### config.mk
export PLATFORM = ihp-sg13g2
export DESIGN_NAME = adc_pair_sequencer
export DESIGN_NICKNAME = d
export VERILOG_FILES = /design/src/rtl/adc_seq_pkg.sv /design/src/rtl/adc_seq_chan_capture.sv /design/src/rtl/adc_pair_sequencer.sv
export SDC_FILE = /design/constraint.sdc
export NUM_CORES = 1
export LEC_CHECK = 0
export BUFFER_PORTS_ARGS = -buffer_cell sg13g2_buf_2
export CAP_MARGIN = 40
export CORE_MARGIN = 30
export CORE_UTILIZATION = 28
export CTS_CLUSTER_DIAMETER = 120
export DETAILED_ROUTE_END_ITERATION = 6
export GPL_ROUTABILITY_DRIVEN = 1
export MAX_ROUTING_LAYER = Metal4
export PLACE_DENSITY_LB_ADDON = 0.3
export SLEW_MARGIN = 5
export SYNTH_ARGS = -nofsm -noshare
export SYNTH_HDL_FRONTEND = slang
export SYNTH_SLANG_ARGS = --single-unit
### constraint.sdc
create_clock -name clk_i -period 1.9 [get_ports clk_i]
set_clock_uncertainty 0.1 [all_clocks]
set_input_delay 0.38 -clock clk_i [delete_from_list [all_inputs] [get_ports clk_i]]
set_output_delay 0.38 -clock clk_i [all_outputs]
set_load 0.05 [all_outputs]
### src/rtl/adc_seq_pkg.sv
// Shared state type, widths and clamp helper for the ADC pair sequencer.
package adc_seq_pkg;

    localparam int unsigned DATA_W_DEF = 16;
    localparam int unsigned VOLT_W_DEF = 12;

    typedef enum logic [1:0] {
        IDLE,
        ARM,
        CAPTURE,
        DONE
    } seqState_e;

    // Negative readings clamp to zero; otherwise keep the 12 magnitude MSBs.
    function automatic logic [VOLT_W_DEF-1:0] clampVolt(
        input logic [DATA_W_DEF-1:0] raw
    );
        return raw[DATA_W_DEF-1] ? '0 : raw[DATA_W_DEF-2:3];
    endfunction

endpackage

### src/rtl/adc_seq_chan_capture.sv
// One ADC channel: enable, done flag and coherent raw/volt capture.
module adc_seq_chan_capture
    import adc_seq_pkg::*;
#(
    parameter int unsigned DATA_W = DATA_W_DEF,
    parameter int unsigned VOLT_W = VOLT_W_DEF
) (
    input  logic              clk_i,
    input  logic              rst_i,
    input  logic              start,
    input  logic              abort,
    input  logic              capture,
    input  logic              ready,
    input  logic [DATA_W-1:0] data,
    output logic              en,
    output logic              done,
    output logic [DATA_W-1:0] raw,
    output logic [VOLT_W-1:0] volt
);

    always_ff @(posedge clk_i) begin
        if (rst_i) begin
            en   <= 1'b0;
            done <= 1'b0;
            raw  <= '0;
            volt <= '0;
        end else if (start) begin
            en   <= 1'b1;
            done <= 1'b0;
        end else if (abort) begin
            en <= 1'b0;
        end else if (capture && ready && !done) begin
            raw  <= data;
            volt <= clampVolt(data);
            done <= 1'b1;
            en   <= 1'b0;
        end
    end

endmodule

### src/rtl/adc_pair_sequencer.sv
// Sequences both ADC readers per trigger; ADC_SEQ_STATS_EN adds overrun/timeout counters.
module adc_pair_sequencer
    import adc_seq_pkg::*;
#(
    parameter int unsigned TIMEOUT_CYCLES = 27000,
    parameter int unsigned DATA_W         = DATA_W_DEF,
    parameter int unsigned VOLT_W         = VOLT_W_DEF
) (
    input  logic              clk_i,
    input  logic              rst_i,
    input  logic              trig_i,
    output logic              ch1_en_o,
    input  logic              ch1_ready_i,
    input  logic [DATA_W-1:0] ch1_data_i,
    output logic              ch2_en_o,
    input  logic              ch2_ready_i,
    input  logic [DATA_W-1:0] ch2_data_i,
    output logic              sample_valid_o,
    output logic [DATA_W-1:0] ch1_raw_o,
    output logic [DATA_W-1:0] ch2_raw_o,
    output logic [VOLT_W-1:0] ch1_volt_o,
    output logic [VOLT_W-1:0] ch2_volt_o,
    output logic              busy_o,
    output logic              timeout_o
`ifdef ADC_SEQ_STATS_EN
    ,
    output logic [15:0]       overrun_cnt_o,
    output logic [15:0]       timeout_cnt_o
`endif
);

    localparam int unsigned TW = (TIMEOUT_CYCLES > 2) ? $clog2(TIMEOUT_CYCLES) : 1;
    localparam logic [TW-1:0] TLIM = TW'(TIMEOUT_CYCLES - 1);

    seqState_e stateQ, stateD;
    logic [TW-1:0] timerQ;
    logic timeoutQ;
    logic start, abort, inCapture, timing, timerHit;
    logic done1, done2;

    assign start     = (stateQ == IDLE) && trig_i;
    assign inCapture = (stateQ == CAPTURE);
    assign timing    = (stateQ == ARM) || inCapture;
    assign timerHit  = timing && (timerQ == TLIM);

    always_comb begin
        stateD = stateQ;
        abort  = 1'b0;
        unique case (stateQ)
            IDLE: if (trig_i) stateD = ARM;
            ARM: begin
                if (timerHit) begin
                    stateD = IDLE;
                    abort  = 1'b1;
                end else if (!ch1_ready_i && !ch2_ready_i) begin
                    stateD = CAPTURE;
                end
            end
            CAPTURE: begin
                if (done1 && done2) begin
                    stateD = DONE;
                end else if (timerHit) begin
                    stateD = IDLE;
                    abort  = 1'b1;
                end
            end
            DONE:    stateD = IDLE;
            default: stateD = IDLE;
        endcase
    end

    always_ff @(posedge clk_i) begin
        if (rst_i) begin
            stateQ   <= IDLE;
            timerQ   <= '0;
            timeoutQ <= 1'b0;
        end else begin
            stateQ   <= stateD;
            timeoutQ <= abort;
            if (start) timerQ <= '0;
            else if (timing) timerQ <= timerQ + TW'(1);
        end
    end

    adc_seq_chan_capture #(.DATA_W(DATA_W), .VOLT_W(VOLT_W)) u_ch1 (
        .clk_i   (clk_i),
        .rst_i   (rst_i),
        .start   (start),
        .abort   (abort),
        .capture (inCapture),
        .ready   (ch1_ready_i),
        .data    (ch1_data_i),
        .en      (ch1_en_o),
        .done    (done1),
        .raw     (ch1_raw_o),
        .volt    (ch1_volt_o)
    );

    adc_seq_chan_capture #(.DATA_W(DATA_W), .VOLT_W(VOLT_W)) u_ch2 (
        .clk_i   (clk_i),
        .rst_i   (rst_i),
        .start   (start),
        .abort   (abort),
        .capture (inCapture),
        .ready   (ch2_ready_i),
        .data    (ch2_data_i),
        .en      (ch2_en_o),
        .done    (done2),
        .raw     (ch2_raw_o),
        .volt    (ch2_volt_o)
    );

    assign sample_valid_o = (stateQ == DONE);
    assign busy_o         = (stateQ != IDLE);
    assign timeout_o      = timeoutQ;

`ifdef ADC_SEQ_STATS_EN
    always_ff @(posedge clk_i) begin
        if (rst_i) begin
            overrun_cnt_o <= '0;
            timeout_cnt_o <= '0;
        end else begin
            if (trig_i && stateQ != IDLE && overrun_cnt_o != 16'hFFFF)
                overrun_cnt_o <= overrun_cnt_o + 16'd1;
            if (abort && timeout_cnt_o != 16'hFFFF)
                timeout_cnt_o <= timeout_cnt_o + 16'd1;
        end
    end
`endif

endmodule

==> summary.txt, run 1 <==
Synth Register Bits - 78
Ports - 98
layout cell share with drive strength beyond 1 - 15.5%
first-pass GRT wire length - 36200 um
largest net degree at the start of global routing - 17
H-tree depth - 4
I/O Buffers - 97
TritonCTS clock tree - built
Main synth FF type - dfrbpq_1
1st-pass router iterations - 4
Total Routing Usage GR - 7.24%
Hold Vio Cnt, Final - 0
post_cts resized - 0
Worst EP arrival - 1610 ps
Unique masters post-synth - 33
Clock transition at path regs - 30 ps
tap cells - 0
Synth Instances - 661
die width - 246 um
Setup Viol. Count Final - 0
hold bufs inserted after CTS - 0
critical path, cell by cell - nand2b_1, buf_1, buf_1, buf_1, nor4_1, a22oi_1, nand3_1
Max VDD drop - 5.55 mV
Overflow after GRT - 0
post-synthesis average cell area - 14.6 sq um
total number of vias - 5056
total detailed-routing wirelength - 24100 um
largest fanout on the critical path - 8
num rows - 49
CTS Sinks - 78
Leakage - 1460 nW
DIE HEIGHT - 246 um
vias in the first global route - 5210
Final Cycle Share - 80.4%
critical path class - reg -> reg
total CTS buffers - 17
CP peak stage delay - 240 ps
core area - 34300 sq um
Final min period - 1530 ps
multi-input logic area - 4570 sq um
WHS - 207 ps
Area Growth Syn to Fin - 19.4%
Metal4 wire length - 372 um
Slew Limit Fails - 0
Metal2 WL - 12500 um
Metal3 wire length - 11200 um
status - finished with violations
postcts setup bufs - 0
synthesized area - 9670 sq um
dpl hpwl - 19200 um
Filler cells - 2342
Crit. End Element - flop
Initial Utilization - 28.2%
vias per inst - 5.81
Tightest Pin Transition - 281 ps
Clock Tree Root - buf_8
HP Class - reg -> reg
die area - 60400 sq um
Critical Path Source Type - flop
FF/Latch Area - 3820 sq um
antenna viol nets, final - 0
Max Fclk - 0.654 GHz
final setup TNS - 0 ps
ANT cells - 0
max-fanout violation count - 1
# DRC - 0
Crit path required time - 1990 ps
RSZ-0062 raised after global routing - false
Synthesis Warnings - 1
failing checks - fanout limit
Seq/Total Area, Yosys - 39.5%
Worst path slowest cell - nor4_1
initial antenna violation count - 0
max_slew headroom - 88.8%
Iteration-0 DRC Markers - 198
DR WL/cell - 27.6 um
gp weighted congestion - 0.656
CTS Buffer Depth - 2
fin nets - 907
Power Dens Cells - 383 nW/um^2
CP dominant cell by count - buf_1
Max Cap Viol - 0
Clock Latency Late Sink - 300 ps
==> final cells by class <==
type,count,area share [%]
Multi-Input combinational cell,465,39.5
Timing Repair Buffer,189,14.0
Clock buffer,17,6.49
Tie cell,78,4.90
Clock inverter,2,0.0943
Sequential cell,78,33.1
Inverter,41,1.93
==> logic make-up (layout without fill, tap and decap cells) <==
kind of cell	after synthesis	count (layout)	synth area share [%]
AO/OA/AOI/OAI	82	82	8.95
XOR/XNOR	10	10	1.50
buffers and inverters	117	249	13.2
flip-flops	78	78	39.5
multiplexers	1	1	0.188
other	1	78	0.0751
AND/OR/NAND/NOR	372	372	36.6
==> worst max-delay path: cells and delay by family (launching register included) <==
family	cells	cell delay (ps)
flops	1	210
compound gates	1	120
buf+inv	3	500
simple gates	3	480
==> worst paths after layout <==
| check | from | endpoint | slack (ps) | depth (start not counted) |
|---|---|---|---|---|
| max | stateQ[0] | u_ch2.volt[3] | 370 | 7 |
| min | u_ch2.done | u_ch2.done | 210 | 2 |
| max reg2reg | stateQ[0] | u_ch2.volt[3] | 370 | 7 |
| min reg2reg | u_ch2.done | u_ch2.done | 210 | 2 |
==> cells in the mapped netlist (10+ instances only) <==
library cell | instances | area, sq um
a22oi_1 | 58 | 629
buf_1 | 23 | 167
buf_2 | 20 | 181
buf_4 | 20 | 290
dfrbpq_1 | 78 | 3820
inv_1 | 41 | 223
nand2_1 | 61 | 443
nand2b_1 | 27 | 245
nand3_1 | 119 | 1080
nor2_1 | 14 | 102
nor2b_1 | 60 | 544
nor4_1 | 48 | 523
nor4_2 | 10 | 218
o21ai_1 | 11 | 99.8
==> metal layers <==
layer	vias to the layer above	share of wire, %	track usage [%]
Metal2	2268	52	12.2
Metal3	69	46	9.03
Metal1	2719	-	-
Metal5	-	0	-
Metal4	0	1.5	0
==> per-stage QoR <==
stage / util, % / total power, W / cell area [sq um] / setup slack (ps) / instances
6_report: 33.6 / 0.00442 / 11500 / 372 / 870
5_1_grt: 33.6 / 0.00456 / 11500 / 260 / 870
4_1_cts: 33.6 / 0.00447 / 11500 / 359 / 870
3_5_place_dp: 31.4 / 0.00261 / 10800 / 364 / 851
3_3_place_gp: 31.4 / 0.00261 / 10800 / 395 / 851
2_1_floorplan: - / 0.00252 / 10200 / 643 / 738
==> registers in the layout, summed over array words and instances, names as in the netlist <==
register and cells:
u_ch1.en 1, u_ch2.done 1, u_ch2.volt 12, stateQ 2, u_ch2.raw 16, u_ch1.volt 12, timerQ 15, u_ch1.raw 16
u_ch1.done 1, timeout_o 1, u_ch2.en 1
==> cell usage in the layout (no fill, tap or decap), drive strengths merged <==
master	netlist	layout
a21o	2	2
a21oi	11	11
a22oi	58	58
and2	4	4
and3	3	3
and4	2	2
buf	76	206
dfrbpq	78	78
inv	41	43
mux2	1	1
nand2	61	61
nand2b	27	27
nand3	119	119
nand3b	1	1
nand4	8	8
nor2	14	14
nor2b	60	60
nor3	3	3
nor4	58	58
o21ai	11	11
or2	4	4
or3	5	5
or4	3	3
tiehi	1	78
xnor2	3	3
xor2	7	7
==> power breakdown <==
| part | internal, W | switching, W | total [W] |
|---|---|---|---|
| Sequential | 0.00227 | 0.0000146 | 0.00228 |
| Clock | 0.00126 | 0.000570 | 0.00183 |
| Combinational | 0.000102 | 0.000200 | 0.000302 |
| Total | 0.00363 | 0.000784 | 0.00442 |
Power figures use the tool's default switching activity.
==> inputs of run 2 (changes only) <==
Settings changed: ABC_AREA set to 1.
Clock period 1.9 ns to 1.35 ns, I/O delays scaled along.
==> summary.txt, run 2 <==
Synth Register Bits - 78 (unchanged)
num rows - 40 (was 49)
largest fanout on the critical path - 3 (was 8)
Final Cycle Share - 101% (was 80.4%)
Max Fclk - 0.736 GHz (was 0.654 GHz)
Clock transition at path regs - 30 ps (about the same)
Final min period - 1360 ps (was 1530 ps)
Crit. End Element - flop (unchanged)
Ports - 98 (unchanged)
Main synth FF type - dfrbpq_1 (unchanged)
critical path class - reg -> reg (unchanged)
Overflow after GRT - 0 (unchanged)
post-synth top area share - 57.5% (was 39.5%)
CTS Sinks - 78 (unchanged)
Metal2 WL - 9240 um (was 12500 um)
HP Class - in -> reg (was reg -> reg)
fraction of the mapped netlist area in compound gates - 10.6% (was 8.95%)
Setup Viol. Count Final - 2 (was 0)
1st-pass router iterations - 4 (unchanged)
leading area contributor after synthesis - dfrbpq_1 (unchanged)
critical path, cell by cell - nand2_2, nor3_2, nand4_1, buf_2, nor3_2, nand3_1, nor3_2, nand3_1, nand2_1, nor2b_1 (was nand2b_1, buf_1, buf_1, buf_1, nor4_1, a22oi_1, nand3_1)
tap cells - 0 (unchanged)
Metal3 wire length - 6110 um (was 11200 um)
Crit path required time - 1430 ps (was 1990 ps)
total number of vias - 3243 (was 5056)
die width - 214 um (was 246 um)
vias in the first global route - 3439 (was 5210)
Sw Ratio - 20.6% (was 17.7%)
core area - 23200 sq um (was 34300 sq um)
CP peak stage delay - 190 ps (was 240 ps)
post-synthesis average cell area - 17.1 sq um (was 14.6 sq um)
Unique masters post-synth - 23 (was 33)
Max Cap Viol - 0 (unchanged)
ANT cells - 0 (unchanged)
Iteration-0 DRC Markers - 159 (was 198)
# DRC - 0 (unchanged)
failing checks - fanout limit, setup timing (was fanout limit)
XOR/XNOR share of the synthesized area - 0.218% (was 1.50%)
Slew Limit Fails - 0 (unchanged)
gp weighted congestion - 0.648 (was 0.656)
Total Routing Usage GR - 6.12% (was 7.24%)
H-tree depth - 4 (unchanged)
antenna viol nets, final - 0 (unchanged)
fin nets - 689 (was 907)
fraction of the mapped netlist area in simple logic gates - 22.7% (was 36.6%)
Tightest Pin Transition - 230 ps (was 281 ps)
Clk pwr share - 36.4% (was 41.5%)
Initial Utilization - 28.6% (was 28.2%)
WHS - 55.9 ps (was 207 ps)
die area - 45800 sq um (was 60400 sq um)
Setup Slack @ Placement - -279 ps (was 364 ps)
dominant cell by count in the synthesized netlist - nand2_1 (was nand3_1)
I/O Buffers - 97 (unchanged)
hold bufs inserted after CTS - 0 (unchanged)
sequential share of power - 48.3% (was 51.7%)
TritonCTS clock tree - built (unchanged)
max-fanout violation count - 1 (unchanged)
largest family of logic cells by synthesized area - simple AND/OR/NAND/NOR gates (unchanged)
first-pass GRT wire length - 22400 um (was 36200 um)
Logic pwr share - 15.3% (was 6.8%)
total CTS buffers - 17 (unchanged)
Synth Instances - 390 (was 661)
most frequent cells in the layout - buf_2 (104), tiehi (78), dfrbpq_1 (75), buf_1 (59), nand2_1 (56) (was nand3_1 (119), buf_2 (101), buf_1 (84), dfrbpq_1 (78), tiehi (78))
Area Growth Syn to Fin - 50.9% (was 19.4%)
vias per inst - 4.97 (was 5.81)
Post-synth top cells - nand2_1 (85), dfrbpq_1 (78), a21oi_1 (64) (was nand3_1 (119), dfrbpq_1 (78), nand2_1 (61))
Hold Vio Cnt, Final - 0 (unchanged)
Clock Tree Root - buf_8 (unchanged)
initial antenna violation count - 0 (unchanged)
synthesized area - 6650 sq um (was 9670 sq um)
max_slew headroom - 90.8% (was 88.8%)
Synthesis Warnings - 1 (unchanged)
Leakage - 889 nW (was 1460 nW)
Power Dens Cells - 693 nW/um^2 (was 383 nW/um^2)
total power - 0.00696 W (was 0.00442 W)
DR WL/cell - 23.9 um (was 27.6 um)
CTS Buffer Depth - 2 (unchanged)
Max VDD drop - 22.7 mV (was 5.55 mV)
R2R Setup Slk - -8 ps (was 370 ps)
most common cell after layout, fill and taps aside - buf_2 (was nand3_1)
CP dominant cell by count - nor3_2 (was buf_1)
Seq/Total Area, Yosys - 57.5% (was 39.5%)
Top Registers - u_ch1.raw: 16 flops, u_ch2.raw: 16 flops, timerQ: 15 flops (unchanged)
RSZ-0062 raised after global routing - true (was false)
Critical Path Source Type - flop (unchanged)
status - finished with violations (unchanged)
layout cell share with drive strength beyond 1 - 33.6% (was 15.5%)
Worst EP arrival - 1440 ps (was 1610 ps)
total detailed-routing wirelength - 15600 um (was 24100 um)
post-synthesis mux area share - 0% (was 0.188%)
final setup TNS - -8.77 ps (was 0 ps)
Worst path slowest cell - dfrbpq_2 (was nor4_1)
Metal4 wire length - 220 um (was 372 um)
internal power - 0.00553 W (was 0.00363 W)
Clock Latency Late Sink - 290 ps (was 300 ps)
Net Sw Power - 0.00143 W (was 0.000784 W)
Synth area leaders - dfrbpq_1 (57%), nand2_1 (9.3%), a21oi_1 (8.7%) (was dfrbpq_1 (40%), nand3_1 (11%), a22oi_1 (6.5%))
final setup margin - -8.01 ps (was 372 ps)
DIE HEIGHT - 214 um (was 246 um)
largest net degree at the start of global routing - 17 (unchanged)
dpl hpwl - 12400 um (was 19200 um)
[run 2: changes by cell type after synthesis, sizes merged, moves of 23 or more]
cell | before | now
nand3b | 1 | 24
nor4 | 58 | 1
nand2b | 27 | 2
nor2b | 60 | 3
a21oi | 11 | 64
a22oi | 58 | 0
nand3 | 119 | 12
buf | 76 | 21
nand2 | 61 | 86
[run 2: cell type report]
type	count	area, sq um
clock buffer	17	749
clock inverter	2	10.9
fill	1428	13200
inverter	39	269
multi-input combinational	251	2480
sequential	78	3830
tie	78	566
timing repair buffer	187	2140
[run 2: through the flow]
| stage | instance area (sq um) | cells | util (%) |
|---|---|---|---|
| 6_report | 10000 | 652 | 43.2 |
| 5_1_grt | 10000 | 652 | 43.2 |
| 4_1_cts | 9290 | 635 | 40.0 |
| 3_5_place_dp | 8460 | 611 | 36.4 |
| 3_3_place_gp | 8440 | 609 | 36.3 |
| 2_1_floorplan | 7210 | 467 | - |
[run 2: worst paths after layout]
path,from,to,cells past startpoint
max reg2reg,timerQ[1],timerQ[14],10
max,timerQ[1],timerQ[14],10
min reg2reg,u_ch2.raw[0],u_ch2.raw[0],2
min,ch1_data_i[10],u_ch1.raw[10],3
[run 2: routing by layer]
| metal | vias to the layer above | global-route usage, % | share of wire [%] |
|---|---|---|---|
| Metal5 | - | - | 0 |
| Metal4 | 0 | 0 | 1.4 |
| Metal3 | 46 | 6.79 | 39 |
| Metal2 | 1410 | 11.4 | 59 |
| Metal1 | 1787 | - | - |
[run 2: critical path, delay by kind of cell, from the launching register on]
family	cells	cell delay, ps
simple gates	9	840
buf+inv	1	120
flops	1	190
[run 2: power by group through the flow]
stage	Clock [W]	Combinational, W	Sequential (W)
after floorplan	0	0.000411	0.00353
after global placement	0	0.000863	0.00338
after detailed placement	0	0.000874	0.00338
after CTS	0.00258	0.000884	0.00336
after global routing	0.00266	0.00116	0.00337
final	0.00253	0.00107	0.00336
[run 2: cells by family (layout without fill, tap and decap cells)]
| logic type | Yosys count | in the layout |
|---|---|---|
| other | 1 | 78 |
| buffers and inverters | 60 | 245 |
| flip-flops | 78 | 78 |
| XOR/XNOR | 1 | 1 |
| AND/OR/NAND/NOR | 173 | 173 |
| AO/OA/AOI/OAI | 77 | 77 |
[run 2: repair_timing]
action / CTS / global route
resized for setup: 8 / 92
setup buffers: 7 / 19
setup endpoints to repair: 26 / 60
pin swaps: 5 / 32
==> inputs of run 3 (changes only) <==
Settings changed: CORE_UTILIZATION 28 to 35.
==> summary.txt, run 3 (synthesized netlist as in run 2, its figures left out) <==
initial antenna violation count - 0 (unchanged)
R2R Setup Slk - -40 ps (was -8 ps)
Levels on crit path - 15 (was 10)
# DRC - 0 (unchanged)
most frequent cells in the layout - buf_2 (109), tiehi (78), dfrbpq_1 (75), buf_1 (58), nand2_1 (55) (was buf_2 (104), tiehi (78), dfrbpq_1 (75), buf_1 (59), nand2_1 (56))
largest net degree at the start of global routing - 17 (unchanged)
Clock Tree Root - buf_4 (was buf_8)
gp weighted congestion - 0.674 (was 0.648)
DIE HEIGHT - 198 um (was 214 um)
crit path capture - stateQ[0] (was timerQ[14])
Crit. End Element - flop (unchanged)
critical path's top delay family - buffers and inverters (was simple AND/OR/NAND/NOR gates)
Max Cap Viol - 0 (unchanged)
critical path, cell by cell - inv_2, nand2_2, inv_2, o21ai_1, buf_1, buf_2, buf_1, buf_1, buf_1, buf_1, nand2b_2, o21ai_1, a21oi_2, nor2_1, nor3_1 (was nand2_2, nor3_2, nand4_1, buf_2, nor3_2, nand3_1, nor3_2, nand3_1, nand2_1, nor2b_1)
1st-pass router iterations - 4 (unchanged)
total number of vias - 3350 (was 3243)
CTS Buffer Depth - 2 (unchanged)
Worst EP arrival - 1500 ps (was 1440 ps)
vias in the first global route - 3387 (was 3439)
Iteration-0 DRC Markers - 169 (was 159)
Total Routing Usage GR - 7.23% (was 6.12%)
Overflow after GRT - 0 (unchanged)
Slew Limit Fails - 0 (unchanged)
vias per inst - 4.93 (was 4.97)
Clock Latency Late Sink - 340 ps (was 290 ps)
TritonCTS clock tree - built (unchanged)
Hold Vio Cnt, Final - 0 (unchanged)
Setup Viol. Count Final - 14 (was 2)
tap cells - 0 (unchanged)
Placed Area - 8450 sq um (was 8460 sq um)
fin nets - 716 (was 689)
Worst path slowest cell - dfrbpq_1 (was dfrbpq_2)
core area - 18700 sq um (was 23200 sq um)
launch point of the worst path - stateQ[0] (was timerQ[1])
Max Fclk - 0.722 GHz (was 0.736 GHz)
DR WL/cell - 23.2 um (was 23.9 um)
largest fanout on the critical path - 4 (was 3)
Initial Utilization - 35.6% (was 28.6%)
H-tree depth - 4 (unchanged)
total detailed-routing wirelength - 15700 um (was 15600 um)
I/O Buffers - 97 (unchanged)
Tightest Pin Transition - 219 ps (was 230 ps)
R2R depth - 15 (was 10)
fin area - 9970 sq um (was 10000 sq um)
dpl hpwl - 12100 um (was 12400 um)
Crit Reg-Reg Startpoint - stateQ[0] (was timerQ[1])
die width - 198 um (was 214 um)
Critical Path Source Type - flop (unchanged)
CTS Sinks - 78 (unchanged)
Crit path required time - 1460 ps (was 1430 ps)
Clock transition at path regs - 30 ps (about the same)
CP dominant cell by count - buf_1 (was nor3_2)
layout cell share with drive strength beyond 1 - 33.6% (about the same)
Ports - 98 (unchanged)
Area Growth Syn to Fin - 49.9% (was 50.9%)
Max VDD drop - 7.61 mV (was 22.7 mV)
HP Class - in -> reg (unchanged)
status - finished with violations (unchanged)
Crit Reg-Reg Endpoint - stateQ[0] (was timerQ[14])
final setup margin - -35.3 ps (was -8.01 ps)
failing checks - fanout limit, setup timing (unchanged)
RSZ-0062 raised after global routing - true (unchanged)
total CTS buffers - 17 (unchanged)
num rows - 36 (was 40)
Power Dens Cells - 596 nW/um^2 (was 693 nW/um^2)
most common cell after layout, fill and taps aside - buf_2 (unchanged)
antenna viol nets, final - 0 (unchanged)
first-pass GRT wire length - 22500 um (was 22400 um)
max-fanout violation count - 1 (unchanged)
Bufs and invs on worst path - 8 (was 1)
die area - 39100 sq um (was 45800 sq um)
Top Registers - u_ch1.raw: 16 flops, u_ch2.raw: 16 flops, timerQ: 15 flops (unchanged)
Leakage - 602 nW (was 889 nW)
ANT cells - 0 (unchanged)
CP peak stage delay - 190 ps (about the same)
max_slew headroom - 91.3% (was 90.8%)
Final min period - 1390 ps (was 1360 ps)
Final Cycle Share - 103% (was 101%)
critical path class - reg -> reg (unchanged)
total power - 0.00595 W (was 0.00696 W)
run 3: repair_timing:
item | in CTS | in global routing
hold buffers | 3 | 19
cloned | 0 | 0
endpoints found under the hold margin | 4 | 24
pin swaps | 19 | 28
gates resized for setup | 24 | 69
setup endpoints to repair | 42 | 65
setup buffers | 18 | 13
run 3: worst min-delay path, stage by stage:
cell     delay (ps)
buf_2            60
nand2_1          40
a21oi_1          50
run 3: how the worst min path moves through the flow:
stage,from,to,depth (start not counted)
CTS,ch1_data_i[10],u_ch1.raw[10],3
floorplan,timerQ[2],timerQ[2],2
global route,ch2_data_i[10],u_ch2.raw[10],3
finish,ch2_data_i[10],u_ch2.raw[10],3
global placement,u_ch2.raw[1],u_ch2.raw[1],2
detailed placement,u_ch2.raw[15],u_ch2.raw[15],2
run 3: area by class of cell:
type | instances | area [sq um]
Clock buffer | 17 | 392
Timing Repair Buffer | 214 | 2430
Clock inverter | 2 | 10.9
Tie cell | 78 | 566
Fill cell | 1083 | 8710
Sequential cell | 78 | 3830
Multi-Input combinational cell | 251 | 2490
Inverter | 39 | 254
run 3: power by group:
group          internal (W)  total (W)  switching [W]
sequential          0.00331    0.00336      0.0000483
clock              0.000898    0.00149       0.000592
combinational      0.000460    0.00110       0.000636
total               0.00467    0.00595        0.00128
run 3: layer usage:
| metal | track usage [%] | wire, um | vias to the layer above | part of all wire (%) |
|---|---|---|---|---|
| Metal1 | - | - | 1841 | - |
| Metal2 | 13.5 | 9360 | 1468 | 60 |
| Metal3 | 7.95 | 6190 | 41 | 39 |
| Metal4 | 0.0113 | 168 | 0 | 1.1 |
| Metal5 | - | 0 | - | 0 |
run 3: per-stage QoR:
stage | setup slack (ps) | hold WS [ps] | instances | setup TNS (ps) | utilization, %
after floorplan | 77.6 | 164 | 467 | 0 | -
after global placement | -9.99 | 175 | 609 | -9.99 | 45.2
after detailed placement | -54.4 | 179 | 609 | -595 | 45.2
after CTS | -29.6 | 0.223 | 649 | -259 | 49.2
after global routing | -150 | 1.05 | 679 | -6430 | 53.4
final | -35.3 | 18.8 | 679 | -159 | 53.4
